--- config.mk ---
export PLATFORM = ihp-sg13g2
export DESIGN_NAME = vote_tally_fsm_flat
export DESIGN_NICKNAME = d
export VERILOG_FILES = /design/src/rtl/vote_tally_fsm_if.sv /design/src/rtl/vote_tally_fsm.sv /design/src/flat_wrapper.sv
export SDC_FILE = /design/constraint.sdc
export NUM_CORES = 1
export LEC_CHECK = 0
export BUFFER_PORTS_ARGS = -buffer_cell sg13g2_buf_2
export CAP_MARGIN = 10
export CORE_MARGIN = 20
export CORE_UTILIZATION = 55
export DETAILED_ROUTE_END_ITERATION = 12
export PLACE_DENSITY = 0.76
export SYNTH_ARGS = -nofsm -noshare
export SYNTH_HDL_FRONTEND = slang
export SYNTH_SLANG_ARGS = --single-unit
--- constraint.sdc ---
create_clock -name clk -period 1.7 [get_ports clk]
set_input_delay 0.085 -clock clk [delete_from_list [all_inputs] [get_ports clk]]
set_output_delay 0.085 -clock clk [all_outputs]
set_load 0.01 [all_outputs]
--- src/rtl/vote_tally_fsm_if.sv ---
// rtl/vote_tally_fsm_if.sv - ballot control and result bus for vote_tally_fsm
//
// Purpose: bundles the per-voter vote strobes and the registered ballot result.
// Ports (signals):
//   start       opens a ballot (honoured only when the tally is idle or done)
//   vote_valid  per-voter vote strobe
//   vote_yes    per-voter vote value when strobed (1 = yes, 0 = no)
//   busy        ballot window open or decision pending
//   done        one-cycle pulse when a new result is valid
//   result      [2] win, [1] tie, [0] lose; 000 when quorum is missed
//   no_quorum   last ballot had fewer votes than the quorum
//   yes_cnt     yes votes in the current/last ballot
//   no_cnt      no votes in the current/last ballot
//   voted       voters that have voted in this ballot
// Modports: master drives votes and start, slave is the tally block.
interface vote_tally_fsm_if #(
   parameter int N_VOTERS = 4
);
   localparam int CW = $clog2(N_VOTERS + 1);

   logic                start;
   logic [N_VOTERS-1:0] vote_valid;
   logic [N_VOTERS-1:0] vote_yes;
   logic                busy;
   logic                done;
   logic [2:0]          result;
   logic                no_quorum;
   logic [CW-1:0]       yes_cnt;
   logic [CW-1:0]       no_cnt;
   logic [N_VOTERS-1:0] voted;

   modport master (
      output start, vote_valid, vote_yes,
      input  busy, done, result, no_quorum, yes_cnt, no_cnt, voted
   );

   modport slave (
      input  start, vote_valid, vote_yes,
      output busy, done, result, no_quorum, yes_cnt, no_cnt, voted
   );
endinterface

--- src/rtl/vote_tally_fsm.sv ---
// rtl/vote_tally_fsm.sv - clocked ballot tally with timeout, quorum and chair tie-break
//
// Purpose: opens a ballot window on start, accepts one vote per voter until
// everyone has voted or the window times out, then registers a one-hot
// win/tie/lose decision and holds it until the next ballot.
// Ports:
//   clk    rising-edge clock
//   rst_n  asynchronous active-low reset
//   bus    vote_tally_fsm_if.slave (start, vote_valid, vote_yes in;
//          busy, done, result, no_quorum, yes_cnt, no_cnt, voted out)
module vote_tally_fsm #(
   parameter int N_VOTERS  = 4,
   parameter int TIMEOUT   = 16,
   parameter int QUORUM    = 1,
   parameter int TIE_BREAK = 0
) (
   input logic             clk,
   input logic             rst_n,
   vote_tally_fsm_if.slave bus
);
   localparam int CW = $clog2(N_VOTERS + 1);
   localparam int TW = (TIMEOUT > 1) ? $clog2(TIMEOUT) : 1;
   localparam logic [TW-1:0] TIMER_LAST = TW'(TIMEOUT - 1);
   localparam logic [CW:0]   QUORUM_W   = (CW + 1)'(QUORUM);

   typedef enum logic [1:0] {
      S_IDLE,
      S_COLLECT,
      S_DECIDE,
      S_DONE
   } state_t;

   state_t              state;
   state_t              state_nxt;

   logic [N_VOTERS-1:0] voted_q;
   logic [N_VOTERS-1:0] accept;
   logic [N_VOTERS-1:0] voted_nxt;
   logic [CW-1:0]       yes_q;
   logic [CW-1:0]       no_q;
   logic [CW-1:0]       add_yes;
   logic [CW-1:0]       add_no;
   logic [TW-1:0]       timer_q;
   logic                v0_yes_q;
   logic [2:0]          result_q;
   logic                nq_q;
   logic                done_q;
   logic                clear;
   logic                decide;
   logic [2:0]          dec_result;
   logic                dec_nq;
   logic [CW:0]         total;

   // First vote is final: only strobes from voters not yet in the mask count,
   // and only while the window is open.
   always_comb begin
      accept  = '0;
      add_yes = '0;
      add_no  = '0;
      if (state == S_COLLECT) begin
         accept = bus.vote_valid & ~voted_q;
      end
      for (int i = 0; i < N_VOTERS; i++) begin
         if (accept[i]) begin
            if (bus.vote_yes[i]) begin
               add_yes = add_yes + CW'(1);
            end else begin
               add_no = add_no + CW'(1);
            end
         end
      end
      voted_nxt = voted_q | accept;
   end

   always_ff @(posedge clk or negedge rst_n) begin
      if (!rst_n) begin
         state <= S_IDLE;
      end else begin
         state <= state_nxt;
      end
   end

   // The window closes on the mask that includes this cycle's votes, so a
   // full turnout in one cycle goes straight to DECIDE.
   always_comb begin
      state_nxt = state;
      clear     = 1'b0;
      decide    = 1'b0;
      case (state)
         S_IDLE, S_DONE: begin
            if (bus.start) begin
               state_nxt = S_COLLECT;
               clear     = 1'b1;
            end
         end
         S_COLLECT: begin
            if ((&voted_nxt) || (timer_q == TIMER_LAST)) begin
               state_nxt = S_DECIDE;
            end
         end
         S_DECIDE: begin
            state_nxt = S_DONE;
            decide    = 1'b1;
         end
         default: begin
            state_nxt = S_IDLE;
         end
      endcase
   end

   // Decision from the final counts; the tie-break needs voter 0 to have
   // actually voted, otherwise an abstaining chair leaves a plain tie.
   always_comb begin
      dec_result = 3'b000;
      dec_nq     = 1'b0;
      total      = {1'b0, yes_q} + {1'b0, no_q};
      if (total < QUORUM_W) begin
         dec_nq = 1'b1;
      end else if (yes_q > no_q) begin
         dec_result = 3'b100;
      end else if (yes_q < no_q) begin
         dec_result = 3'b001;
      end else if ((TIE_BREAK != 0) && voted_q[0]) begin
         dec_result = v0_yes_q ? 3'b100 : 3'b001;
      end else begin
         dec_result = 3'b010;
      end
   end

   always_ff @(posedge clk or negedge rst_n) begin
      if (!rst_n) begin
         voted_q  <= '0;
         yes_q    <= '0;
         no_q     <= '0;
         timer_q  <= '0;
         v0_yes_q <= 1'b0;
         result_q <= 3'b000;
         nq_q     <= 1'b0;
         done_q   <= 1'b0;
      end else begin
         done_q <= decide;
         if (clear) begin
            // result/no_quorum keep showing the previous ballot until decided
            voted_q  <= '0;
            yes_q    <= '0;
            no_q     <= '0;
            timer_q  <= '0;
            v0_yes_q <= 1'b0;
         end else if (state == S_COLLECT) begin
            voted_q <= voted_nxt;
            yes_q   <= yes_q + add_yes;
            no_q    <= no_q + add_no;
            timer_q <= timer_q + TW'(1);
            if (accept[0]) begin
               v0_yes_q <= bus.vote_yes[0];
            end
         end
         if (decide) begin
            result_q <= dec_result;
            nq_q     <= dec_nq;
         end
      end
   end

   assign bus.busy      = (state == S_COLLECT) || (state == S_DECIDE);
   assign bus.done      = done_q;
   assign bus.result    = result_q;
   assign bus.no_quorum = nq_q;
   assign bus.yes_cnt   = yes_q;
   assign bus.no_cnt    = no_q;
   assign bus.voted     = voted_q;
endmodule

--- src/flat_wrapper.sv ---
// flat-port wrapper written by rule: the top's interface ports become plain ports
module vote_tally_fsm_flat 
#(
   parameter int N_VOTERS  = 4,
   parameter int TIMEOUT   = 16,
   parameter int QUORUM    = 1,
   parameter int TIE_BREAK = 0
)
  (clk, rst_n, bus_start, bus_vote_valid, bus_vote_yes, bus_busy, bus_done, bus_result, bus_no_quorum, bus_yes_cnt, bus_no_cnt, bus_voted);
  vote_tally_fsm_if #(.N_VOTERS(N_VOTERS)) bus_i ();
  input logic clk;
  input logic rst_n;
  input wire logic [$bits(bus_i.start)-1:0] bus_start;
  input wire logic [$bits(bus_i.vote_valid)-1:0] bus_vote_valid;
  input wire logic [$bits(bus_i.vote_yes)-1:0] bus_vote_yes;
  output wire logic [$bits(bus_i.busy)-1:0] bus_busy;
  output wire logic [$bits(bus_i.done)-1:0] bus_done;
  output wire logic [$bits(bus_i.result)-1:0] bus_result;
  output wire logic [$bits(bus_i.no_quorum)-1:0] bus_no_quorum;
  output wire logic [$bits(bus_i.yes_cnt)-1:0] bus_yes_cnt;
  output wire logic [$bits(bus_i.no_cnt)-1:0] bus_no_cnt;
  output wire logic [$bits(bus_i.voted)-1:0] bus_voted;
  assign bus_i.start = bus_start;
  assign bus_i.vote_valid = bus_vote_valid;
  assign bus_i.vote_yes = bus_vote_yes;
  assign bus_busy = bus_i.busy;
  assign bus_done = bus_i.done;
  assign bus_result = bus_i.result;
  assign bus_no_quorum = bus_i.no_quorum;
  assign bus_yes_cnt = bus_i.yes_cnt;
  assign bus_no_cnt = bus_i.no_cnt;
  assign bus_voted = bus_i.voted;
  vote_tally_fsm #(.N_VOTERS(N_VOTERS), .TIMEOUT(TIMEOUT), .QUORUM(QUORUM), .TIE_BREAK(TIE_BREAK)) u_core (.clk(clk), .rst_n(rst_n), .bus(bus_i));
endmodule
== Word level (Yosys, flattened, before mapping) ==
Cells that the tools add are included.

* Register bits after elaboration: 21
* Output and inout bits: 16

* Reductions and logical operators: 7
* Magnitude comparators: 3
* Equality and inequality tests: 6
* Mux-type cells: 35
* $add $sub $neg: 10
* Bitwise gates (word level): 3

{| class="wikitable"
|+ Operators by type and width
! cell !! count
|-
| $mux 3 || 19
|-
| $mux 4 || 5
|-
| $add 3x1->3 const B || 5
|-
| $mux 1 || 7
|-
| $add 3x3->3 || 2
|-
| $mux 2 || 3
|-
| $pmux 2 s3 || 1
|-
| $add 3x3->4 || 1
|-
| $add 4x1->4 const B || 1
|-
| $and 4x4->4 || 1
|-
| $eq 2x2->1 const B || 2
|-
| $eq 4x4->1 const B || 1
|-
| $lt 4x1->1 const B || 1
|-
| $ne 2x2->1 const B || 2
|-
| $not 4->4 || 1
|-
| $or 4x4->4 || 1
|-
| $reduce_and 4->1 || 1
|-
| $gt 3x3->1 || 1
|-
| $lt 3x3->1 || 1
|-
| $add 1x1->2 const B || 1
|-
| $eq 2x1->1 const B || 1
|-
| $logic_not 2->1 || 1
|-
| $logic_or 1x1->1 || 2
|-
| $reduce_and 2->1 || 1
|-
| 2 further kinds || 2
|}

== Longest topological paths before layout ==
Gate-level depths: netlist of the first run.

* Depth after elaboration: 16
* Depth in mapped cells: 8
* Depth with buffers taken out: 7

== Least setup slack after synthesis of the first run ==
OpenSTA, ideal clock, no wires.

* Path type: reg-to-reg
* Start: register u_core.state[1]
* End: register u_core.no_q[2], in the netlist u_core.bus.no_cnt[2]
* Buffers on the path: 0
* Library setup time: 0.119 ns
* Path slack: 0.472 ns
* Arrival: 1.109 ns
* Stages on the path, launching flop included: 8
* Cells stage by stage: dfrbpq_1 nand3b_1 nor3_2 o21ai_1 o21ai_1 nand3_1 a21o_1 a21o_1

* Longest elaborated chain between the ends: 15
* Elaborated cells on any way between the ends: 20
* Those cells by class: add/sub: 4; eq/ne: 2; mux: 11; reduce/logical: 3

{| class="wikitable"
|+ RTL lines
! item !! line !! text
|-
| from (decl) || vote_tally_fsm.sv:33 || <nowiki>state_t state;</nowiki>
|-
| from (signal assigned) || vote_tally_fsm.sv:79 || <nowiki>state <= state_nxt;</nowiki>
|-
| $eq 2x1->1 || vote_tally_fsm.sv:60, vote_tally_fsm.sv:149 ||
|-
| $mux 4 || vote_tally_fsm.sv:60 || <nowiki>if (state == S_COLLECT) begin</nowiki>
|-
| $mux 3 || vote_tally_fsm.sv:64 || <nowiki>if (accept[i]) begin</nowiki>
|-
| $add 3x1->3 || vote_tally_fsm.sv:68 || <nowiki>add_no = add_no + CW'(1);</nowiki>
|-
| $mux 3 || vote_tally_fsm.sv:65 || <nowiki>if (bus.vote_yes[i]) begin</nowiki>
|-
| $mux 3 || vote_tally_fsm.sv:64 ||
|-
| $add 3x1->3 || vote_tally_fsm.sv:68 ||
|-
| $mux 3 || vote_tally_fsm.sv:65 ||
|-
| $mux 3 || vote_tally_fsm.sv:64 ||
|-
| $add 3x1->3 || vote_tally_fsm.sv:68 ||
|-
| $mux 3 || vote_tally_fsm.sv:65 ||
|-
| $mux 3 || vote_tally_fsm.sv:64 ||
|-
| $add 3x3->3 || vote_tally_fsm.sv:152 || <nowiki>no_q <= no_q + add_no;</nowiki>
|-
| $mux 3 || vote_tally_fsm.sv:149 || <nowiki>end else if (state == S_COLLECT) begin</nowiki>
|-
| $mux 3 || vote_tally_fsm.sv:142 || <nowiki>if (clear) begin</nowiki>
|-
| to (signal assigned) || vote_tally_fsm.sv:152 ||
|-
| to (decl) || vote_tally_fsm.sv:40 || <nowiki>logic [CW-1:0] no_q;</nowiki>
|}

Parallel ways exist; a longest one is shown, timed or not. The select of a mux whose other input is x is not followed.
A chain may end at the register's enable or synchronous reset.

== Worst setup path after layout of the first run ==
* Start: register u_core.state[1]
* End: register u_core.yes_q[2], in the netlist u_core.bus.yes_cnt[2]

* Longest elaborated chain between the ends: 15
* Elaborated cells on any way between the ends: 20
* Those cells by class: add/sub: 4; eq/ne: 2; mux: 11; reduce/logical: 3

{| class="wikitable"
|+ RTL lines
! item !! line !! text
|-
| $eq 2x1->1 || vote_tally_fsm.sv:60, vote_tally_fsm.sv:149 ||
|-
| $mux 4 || vote_tally_fsm.sv:60 ||
|-
| $mux 1 || vote_tally_fsm.sv:64 ||
|-
| $add 1x1->2 || vote_tally_fsm.sv:66 || <nowiki>add_yes = add_yes + CW'(1);</nowiki>
|-
| $mux 3 || vote_tally_fsm.sv:65 ||
|-
| $mux 3 || vote_tally_fsm.sv:64 ||
|-
| $add 3x1->3 || vote_tally_fsm.sv:66 ||
|-
| $mux 3 || vote_tally_fsm.sv:65 ||
|-
| $mux 3 || vote_tally_fsm.sv:64 ||
|-
| $add 3x1->3 || vote_tally_fsm.sv:66 ||
|-
| $mux 3 || vote_tally_fsm.sv:65 ||
|-
| $mux 3 || vote_tally_fsm.sv:64 ||
|-
| $add 3x3->3 || vote_tally_fsm.sv:151 || <nowiki>yes_q <= yes_q + add_yes;</nowiki>
|-
| $mux 3 || vote_tally_fsm.sv:149 ||
|-
| $mux 3 || vote_tally_fsm.sv:142 ||
|-
| to (signal assigned) || vote_tally_fsm.sv:151 ||
|-
| to (decl) || vote_tally_fsm.sv:39 || <nowiki>logic [CW-1:0] yes_q;</nowiki>
|}

Parallel ways exist; a longest one is shown, timed or not. The select of a mux whose other input is x is not followed.

==> run metrics, run 1 <==
status=finished, final reports clean; crit path max fanout=8; Initial DRC Count=82; top-area cell type share of the netlist area=0.3954; Post-CTS Hold Buffers=0; area of the multi-input gates=1459 µm²; Post-Place Cell Area=2852 µm²; H-Tree Depth=2; antenna viol nets, final=0; Final GP Congestion=about 0.51; WP data arrival=1.53 ns; largest area contributor in the netlist=dfrbpq_1; crit-path cells=nand2b_1, buf_1, nor2_1, a21oi_1, nor2_1, o21ai_1, mux2_1, a21o_1; Post-synth top cells=30 x nor2_1, 21 x dfrbpq_1, 16 x o21ai_1; Metal3 WL post-DR=about 2.1 mm; # Taps=0; first-pass GRT wire length=approximately 8.2 mm; Final Slew Violations=0; DR vias/cell=6.221; yosys warns=1; Initial Util=0.5940; setup slack, reg-to-reg=roughly 0.25 ns; WL final=5.090 mm; layout cell share with drive strength beyond 1=0.1532; CTS sink cnt=21; # diodes=0; all-layer global routing usage=0.06063; endpoints failing hold=0; Fin Setup TNS=0 ns; design area=2914 µm²; most used cell, CP=nor2_1; sequential element share of the synthesized area=0.3954; top cells by area, synth=dfrbpq_1 40%, nor2_1 8.4%, o21ai_1 5.6%; Die W=~110 µm; top_reg_cell synth=dfrbpq_1; vias in the first global route=1368; post-DR wirelength/cell=22.93 µm; Area growth, synth to finish=11.99%; Worst Setup Path Type=reg2reg; overflow left after global routing=0; final net count=between 200 and 250; fillers=225; Crit path required time=roughly 1.8 ns; max cap viols=0; Peak VDD IR=approximately 4 mV; port bufs=26; Final setup viols=0; Post-DP HPWL=around 4 mm; PwrDens=approximately 680 nW/µm²; area of the core=4380 µm²; setup bufs post-CTS=0; Die ar.=11830 µm²; worst slack, placed=0.2942 ns; P_leak=105.2 nW; most frequent cell after synthesis=nor2_1; first drt pass iteration count=4; worst min path class=in2reg; Post-Syn Instances=~190; largest net degree at the start of global routing=9; number of buffers created by CTS=5; max-fanout violation count=0; Ports=27; Die Span Y=108.8 µm; Clock Tree Buf Depth=2; post-synth cell types=27; post-synthesis register bit count=21; WL Metal2=~2.8 mm; Root Buffer=buf_2; CTS tree=built; slowest stage delay, CP=roughly 0.25 ns; Clock Pin Slew Worst Setup and Hold Paths=0.07 ns; WL Metal4=208 µm; clock latency on the worst-skew pair=0.19 ns; vias=1381; fin worst setup slack=0.2521 ns; CTS resizes=0; Post-Syn Area=2602 µm²; Reg area=around 1000 µm²; final worst path period need=1.448 ns; Crit-path slowest cell=dfrbpq_1; initial antenna violation count=0; RSZ-0062 raised after global routing=no; Worst-Margin Slew=0.2659 ns; Setup crit end kind=flip-flop; crit start category=flip-flop; Slew headroom=0.8940; Mapped Avg Cell Area=13.99 µm²; fin crit share=0.8517; FMAX=690.7 MHz; syn nets=197; Row Count=17; DR DRC count=0; clock skew=0.003970 ns
==> cell families (layout without fill, tap and decap cells) <==
kind of cell / Yosys count / count (layout) / share of synthesized area
and+or+nand+nor: 93 / 93 / 0.3215
xor gates and xnor gates: 10 / 10 / 0.05579
DFF: 21 / 21 / 0.3954
muxes: 5 / 5 / 0.03487
buffers and inverters: 19 / 55 / 0.04394
AOI/OAI and AO/OA: 38 / 38 / 0.1485
==> metal layers <==
metal | part of all wire | vias up | GRT usage
Metal5 | 0 | - | 0
Metal4 | 0.041 | 0 | 0.003620
Metal3 | 0.41 | 37 | 0.08990
Metal2 | 0.55 | 616 | 0.1585
Metal1 | - | 728 | -
==> final timing paths <==
check / startpoint / to / depth (start not counted)
worst max-delay path: u_core.state[1]$_DFFE_PN0P_ / u_core.bus.yes_cnt[2]$_DFFE_PN0P_ / 8
worst min-delay path: bus_vote_valid[0] / u_core.bus.voted[0]$_DFFE_PN0P_ / 3
worst max register to register: u_core.state[1]$_DFFE_PN0P_ / u_core.bus.yes_cnt[2]$_DFFE_PN0P_ / 8
worst min register to register: u_core.bus.result[0]$_DFFE_PN0P_ / u_core.bus.result[0]$_DFFE_PN0P_ / 2
max in group asynchronous: rst_n / u_core.timer_q[1]$_DFFE_PN0P_ / 2
min in group asynchronous: rst_n / u_core.timer_q[0]$_DFFE_PN0P_ / 1
==> area by class of cell <==
type                            count  share of cell area
Sequential cell                    21              0.3530
Multi-Input combinational cell    146              0.5006
Clock inverter                      3            0.005604
Inverter                           13             0.02428
Timing Repair Buffer               34              0.1009
Clock buffer                        5             0.01557
==> metrics by stage <==
step / util / hold slack, ns / std cells / total power [mW]
3_5_place_dp: 0.6512 / 0.2761 / 214 / 1.812
5_1_grt: 0.6653 / 0.06775 / 222 / 2.103
2_1_floorplan: - / 0.1820 / 186 / 1.543
4_1_cts: 0.6653 / 0.07954 / 222 / 1.980
3_3_place_gp: 0.6512 / 0.2721 / 214 / 1.773
6_report: 0.6653 / 0.08943 / 222 / 1.968
==> state kept, by name, summed over array words and instances (netlist names) <==
signal / flops
u_core.state: 2
u_core.bus.no_cnt: 3
u_core.timer_q: 4
u_core.bus.no_quorum: 1
u_core.bus.result: 3
u_core.bus.voted: 4
u_core.bus.done: 1
u_core.bus.yes_cnt: 3
==> report_power, final <==
part	switching, mW	internal (mW)
clock network	0.108	0.0641
registers	0.117	0.905
logic	0.427	0.348
total	0.652	1.32
==> cell usage in the layout (no fill, tap or decap), drive strengths merged, types with 5 or more instances in the layout <==
cell	count
nand2	13
inv	16
xnor2	7
nand4	5
buf	39
mux2	5
a21oi	9
nand3	10
nor2	30
dfrbpq	21
nand2b	5
o21ai	16
nor2b	7
nor3	7
a21o	8
==> worst max-delay path, delay by kind of cell, from the launching register on <==
kind | cells | cell delay [ns]
AO/OA/AOI/OAI | 3 | 0.31
buffers and inverters | 1 | 0.18
flip-flops | 1 | 0.25
multiplexers | 1 | 0.14
AND/OR/NAND/NOR | 3 | 0.45
(Power assumes the default switching activity.)
==> run 2, diff against run 1 <==
--- a/config.mk
+++ b/config.mk
@@ -10,7 +10,7 @@
 export CORE_MARGIN = 20
 export CORE_UTILIZATION = 55
 export DETAILED_ROUTE_END_ITERATION = 12
-export PLACE_DENSITY = 0.76
+export PLACE_DENSITY_LB_ADDON = 0.15
 export SYNTH_ARGS = -nofsm -noshare
 export SYNTH_HDL_FRONTEND = slang
 export SYNTH_SLANG_ARGS = --single-unit
==> run metrics, run 2 (synthesized netlist as in run 1, its figures left out) <==
RSZ-0062 raised after global routing=no; crit start category=flip-flop; initial antenna violation count=0; Initial Util=0.5940; DR vias/cell=approximately 6.2; fin util=0.6690; # Taps=0; fin crit share=0.8562; worst min path class=in2reg; antenna viol nets, final=0; port bufs=26; overflow left after global routing=0; Final GP Congestion=0.5079; Sequential Power Share=0.514; Row Count=17; Clock Tree Buf Depth=2; Setup crit end kind=flip-flop; CTS tree=built; Crit-path slowest cell=dfrbpq_1; vias in the first global route=around 1300; H-Tree Depth=2; Root Buffer=buf_2; Final Slew Violations=0; CTS sink cnt=21; DR DRC count=0; Fin Setup TNS=0 ns; FMAX=687.0 MHz; largest net degree at the start of global routing=9; sw power=0.6533 mW; Post-CTS Hold Buffers=0; Worst-Margin Slew=0.2607 ns; crit-path cells=nand2b_1, buf_2, buf_1, nor2_1, or4_1, nand3_1, a21o_1, a21o_1; Ports=27; kind of cell adding the most delay to the critical path=simple AND/OR/NAND/NOR gates; most frequent cells in the layout=32 x buf_2, 30 x nor2_1, 21 x dfrbpq_1; endpoints failing hold=0; all-layer global routing usage=0.06141; area of the multi-input gates=1459 µm²; clock skew=0.01079 ns; # diodes=0; Initial DRC Count=118; WL final=5.103 mm; vias=1391; setup bufs post-CTS=0; Sw Share=0.3303; max cap viols=0; Die Span Y=108.8 µm; fillers=240; Crit path required time=approximately 1.8 ns; commonest non-fill, non-tap cell in the layout=buf_2; Comb power frac=0.398; clock latency on the worst-skew pair=around 0.19 ns; Final setup viols=0; P_leak=101.6 nW; Int Pwr=1.325 mW; Area growth, synth to finish=12.62%; crit path max fanout=8; first drt pass iteration count=4; status=finished, final reports clean; final worst path period need=~1.5 ns; layout cell share with drive strength beyond 1=0.1563; max-fanout violation count=0; Die W=108.8 µm; Die ar.=11830 µm²; Peak VDD IR=4.340 mV; CP Buf/Inv Count=2; number of buffers created by CTS=5; Post-DP HPWL=a little over 4 mm; post-DR wirelength/cell=approximately 23 µm; Slew headroom=0.8960; first-pass GRT wire length=8.287 mm; clock power share=0.087; WP data arrival=1.54 ns; most used cell, CP=a21o_1; CTS resizes=0; Reg area=1029 µm²; slowest stage delay, CP=~0.25 ns; PwrDens=675.1 nW/µm²; Worst Setup Path Type=reg2reg; area of the core=about 4400 µm²; final net count=between 200 and 250; Clock Pin Slew Worst Setup and Hold Paths=about 0.070 ns
[run 2: layer usage]
metal	track usage	wire [µm]	vias up
Metal2	0.1685	2791	611
Metal5	0	0	-
Metal4	0.001609	280	0
Metal1	-	-	730
Metal3	0.08662	2031	50
[run 2: stage by stage]
step	cell area, µm²	hold slack [ns]	power, mW	setup WS, ns	cells
finish	2930	0.09780	1.978	0.2444	224
global route	2930	0.1016	2.119	0.1297	224
CTS	2930	0.08001	1.989	0.2808	224
detailed placement	2869	0.2765	1.821	0.3029	216
global placement	2869	0.2728	1.786	0.3586	216
floorplan	2602	0.1820	1.543	0.4721	186
[run 2: worst paths after layout]
check / start / end / slack, ns / cells past startpoint
max: u_core.state[1]$_DFFE_PN0P_ / u_core.bus.no_cnt[2]$_DFFE_PN0P_ / 0.24 / 8
min: bus_vote_valid[0] / u_core.bus.voted[0]$_DFFE_PN0P_ / 0.1 / 3
max reg2reg: u_core.state[1]$_DFFE_PN0P_ / u_core.bus.no_cnt[2]$_DFFE_PN0P_ / 0.24 / 8
min reg2reg: u_core.bus.result[0]$_DFFE_PN0P_ / u_core.bus.result[0]$_DFFE_PN0P_ / 0.29 / 2
max in group asynchronous: rst_n / u_core.bus.yes_cnt[1]$_DFFE_PN0P_ / 1.28 / 2
min in group asynchronous: rst_n / u_core.bus.yes_cnt[2]$_DFFE_PN0P_ / 0.13 / 1
[run 2: final cells by class]
type	instances	area share
multi-input cells	146	0.4978
flip-flops and latches	21	0.3511
repair buffers	36	0.1059
inverters	13	0.02415
clock buffers	5	0.01548
clock inverters	3	0.005573
[run 2: worst reg2reg max path: stages, from the launching register on]
cell and delay, ns:
dfrbpq_1 0.25, nand2b_1 0.23, buf_2 0.16, buf_1 0.11, nor2_1 0.11, or4_1 0.12
nand3_1 0.11, a21o_1 0.14, a21o_1 0.11
[run 2: power groups by stage]
| stage | logic, mW | clock network (mW) | registers [mW] |
|---|---|---|---|
| after global routing | 0.882 | 0.198 | 1.04 |
| after global placement | 0.766 | 0 | 1.02 |
| final | 0.788 | 0.173 | 1.02 |
| after CTS | 0.793 | 0.178 | 1.02 |
| after floorplan | 0.510 | 0 | 1.03 |
| after detailed placement | 0.789 | 0 | 1.03 |
==> run 3, diff against run 2 <==
--- a/config.mk
+++ b/config.mk
@@ -5,12 +5,14 @@
 export SDC_FILE = /design/constraint.sdc
 export NUM_CORES = 1
 export LEC_CHECK = 0
+export ABC_AREA = 1
 export BUFFER_PORTS_ARGS = -buffer_cell sg13g2_buf_2
 export CAP_MARGIN = 10
 export CORE_MARGIN = 20
-export CORE_UTILIZATION = 55
+export CORE_UTILIZATION = 40
 export DETAILED_ROUTE_END_ITERATION = 12
 export PLACE_DENSITY_LB_ADDON = 0.15
+export SETUP_SLACK_MARGIN = 0.4
 export SYNTH_ARGS = -nofsm -noshare
 export SYNTH_HDL_FRONTEND = slang
 export SYNTH_SLANG_ARGS = --single-unit
==> run metrics, run 3 <==
status=finished, final reports clean; Sw Share=0.3300; RSZ-0062 raised after global routing=yes; Die Span Y=117.1 µm; Peak VDD IR=6.670 mV; WL final=4.774 mm; Post-DP HPWL=~3.7 mm; sequential element share of the synthesized area=0.4332; Worst-Margin Slew=0.2312 ns; final worst path period need=1.474 ns; Slew headroom=0.9078; first-pass GRT wire length=between 7 and 8 mm; first drt pass iteration count=4; yosys warns=1; final net count=~250; max cap viols=0; crit path max fanout=5; most frequent cells in the layout=31 x inv_1, 27 x buf_2, 26 x buf_1; design area=3005 µm²; Final GP Congestion=0.5060; P_leak=166.0 nW; post-DR wirelength/cell=19.73 µm; Ports=27; dpl cells=212; max-fanout violation count=0; Die ar.=13700 µm²; Row Count=19; Post-CTS Hold Buffers=0; # diodes=0; clock power share=0.104; Root Buffer=buf_4; # Taps=0; post-synth cell types=24; Final Slew Violations=0; Fin Setup TNS=0 ns; top-area cell type share of the netlist area=0.4332; Initial DRC Count=95; WHS=0.09697 ns; Setup crit end kind=flip-flop; clock latency on the worst-skew pair=0.19 ns; largest area contributor in the netlist=dfrbpq_1; worst r2r src=u_core.state[0]$_DFFE_PN0P_; fin crit share=0.8671; H-Tree Depth=2; endpoints failing hold=0; Clock Pin Slew Worst Setup and Hold Paths=0.04 ns; layout cell share with drive strength beyond 1=0.2686; Clock Tree Buf Depth=2; all-layer global routing usage=0.04960; sw power=approximately 0.72 mW; port bufs=26; Post-Place Cell Area=2647 µm²; vias=1328; Post-Syn Area=around 2400 µm²; syn nets=192; DR DRC count=0; overflow left after global routing=0; crit start category=flip-flop; Post-synth top cells=32 x nand2_1, 31 x inv_1, 21 x dfrbpq_1; Comb power frac=0.416; fin util=0.5447; Non-Filler Instances=242; Mapped Avg Cell Area=13.12 µm²; Int Pwr=around 1.5 mW; worst min path class=in2async; top cells by area, synth=dfrbpq_1 43%, nand2_1 9.8%, inv_1 7.1%; FMAX=between 600 and 700 MHz; Area growth, synth to finish=26.51%; PwrDens=approximately 730 nW/µm²; clock skew=0.002531 ns; FF-to-FF path depth=13; Sequential Power Share=0.480; top_reg_cell synth=dfrbpq_1; Initial Util=0.4306; fillers=350; Final setup viols=0; vias in the first global route=1337; setup slack, reg-to-reg=about 0.23 ns; commonest non-fill, non-tap cell in the layout=inv_1; area of the core=5516 µm²; initial antenna violation count=0; WP data arrival=1.54 ns; most frequent cell after synthesis=nand2_1; post-synthesis register bit count=21; Die W=~120 µm; Crit path required time=1.76 ns; largest net degree at the start of global routing=9; Worst Setup Path Type=reg2reg; CTS tree=built; antenna viol nets, final=0; Post-Syn Instances=181; DR vias/cell=5.488; reg-to-reg endpoint=u_core.bus.yes_cnt[2]$_DFFE_PN0P_; CTS sink cnt=21; number of buffers created by CTS=5
-- run 3: changes by cell type in the layout (fill, tap and decap cells not counted), moves of 5 or more --
cell / change
buf_1: +17
mux2_1: -5
nor2_1: -14
buf_4: +5
buf_2: -5
inv_1: +15
nor2_2: +5
nand2_1: +12
a21o_1: -8
inv_2: +5
nand2_2: +9
o21ai_1: -8
-- run 3: cell type report --
cell class	instances	area [µm²]	area share
clock buffer	5	72.58	0.02415
clock inverter	3	16.33	0.005435
inverter	33	188.7	0.06280
multi-input combinational	125	1214	0.4040
sequential	21	1032	0.3436
timing repair buffer	55	480.8	0.1600
-- run 3: kinds of logic after synthesis --
family,count (synthesis),synth area share
compound gates,22,0.08862
simple gates,96,0.3522
flops,21,0.4332
buf+inv,35,0.08327
xor+xnor,7,0.04278
-- run 3: per-stage QoR --
stage | setup slack [ns] | total power [mW]
after detailed placement | 0.1729 | 1.825
final | 0.2259 | 2.185
after CTS | 0.3337 | 2.125
after global routing | 0.09912 | 2.339
after global placement | 0.2511 | 1.800
after floorplan | 0.4468 | 1.549
-- run 3: how the worst max path moves through the flow --
stage / from / to / slack [ns]
global placement: u_core.state[0]$_DFFE_PN0P_ / u_core.bus.yes_cnt[1]$_DFFE_PN0P_ / 0.25
finish: u_core.state[0]$_DFFE_PN0P_ / u_core.bus.yes_cnt[2]$_DFFE_PN0P_ / 0.23
global route: u_core.state[0]$_DFFE_PN0P_ / u_core.bus.yes_cnt[2]$_DFFE_PN0P_ / 0.1
floorplan: u_core.state[0]$_DFFE_PN0P_ / u_core.bus.yes_cnt[1]$_DFFE_PN0P_ / 0.45
CTS: u_core.state[0]$_DFFE_PN0P_ / u_core.bus.yes_cnt[2]$_DFFE_PN0P_ / 0.33
detailed placement: u_core.state[0]$_DFFE_PN0P_ / u_core.bus.yes_cnt[1]$_DFFE_PN0P_ / 0.17
-- run 3: worst max-delay path, stage by stage, from the launching register on --
cell      delay (ns)
dfrbpq_2        0.21
inv_2           0.03
nor2_2          0.10
buf_8           0.11
nand4_1         0.14
nand2_1         0.08
a21oi_1         0.11
inv_1           0.08
nand3_1         0.13
buf_1           0.10
xor2_1          0.11
nand2_1         0.06
inv_1           0.04
nor3_2          0.06
-- run 3: power groups by stage --
| stage | registers, mW | logic [mW] | clock network (mW) |
|---|---|---|---|
| floorplan | 1.06 | 0.486 | 0 |
| global placement | 1.05 | 0.752 | 0 |
| detailed placement | 1.05 | 0.772 | 0 |
| CTS | 1.05 | 0.843 | 0.232 |
| global route | 1.06 | 1.02 | 0.251 |
| finish | 1.05 | 0.909 | 0.227 |
-- run 3: layer usage --
layer / GRT usage / wire length (µm)
Metal2: 0.1367 / 2809
Metal3: 0.07038 / 1884
Metal4: 0 / 81
Metal5: 0 / 0
-- run 3: timing repair --
action,4_1_cts,5_1_grt
setup buffers,17,5
endpoints found under the hold margin,0,0
pin swaps,13,9
gates resized for setup,13,10
endpoints found under the setup margin,6,8
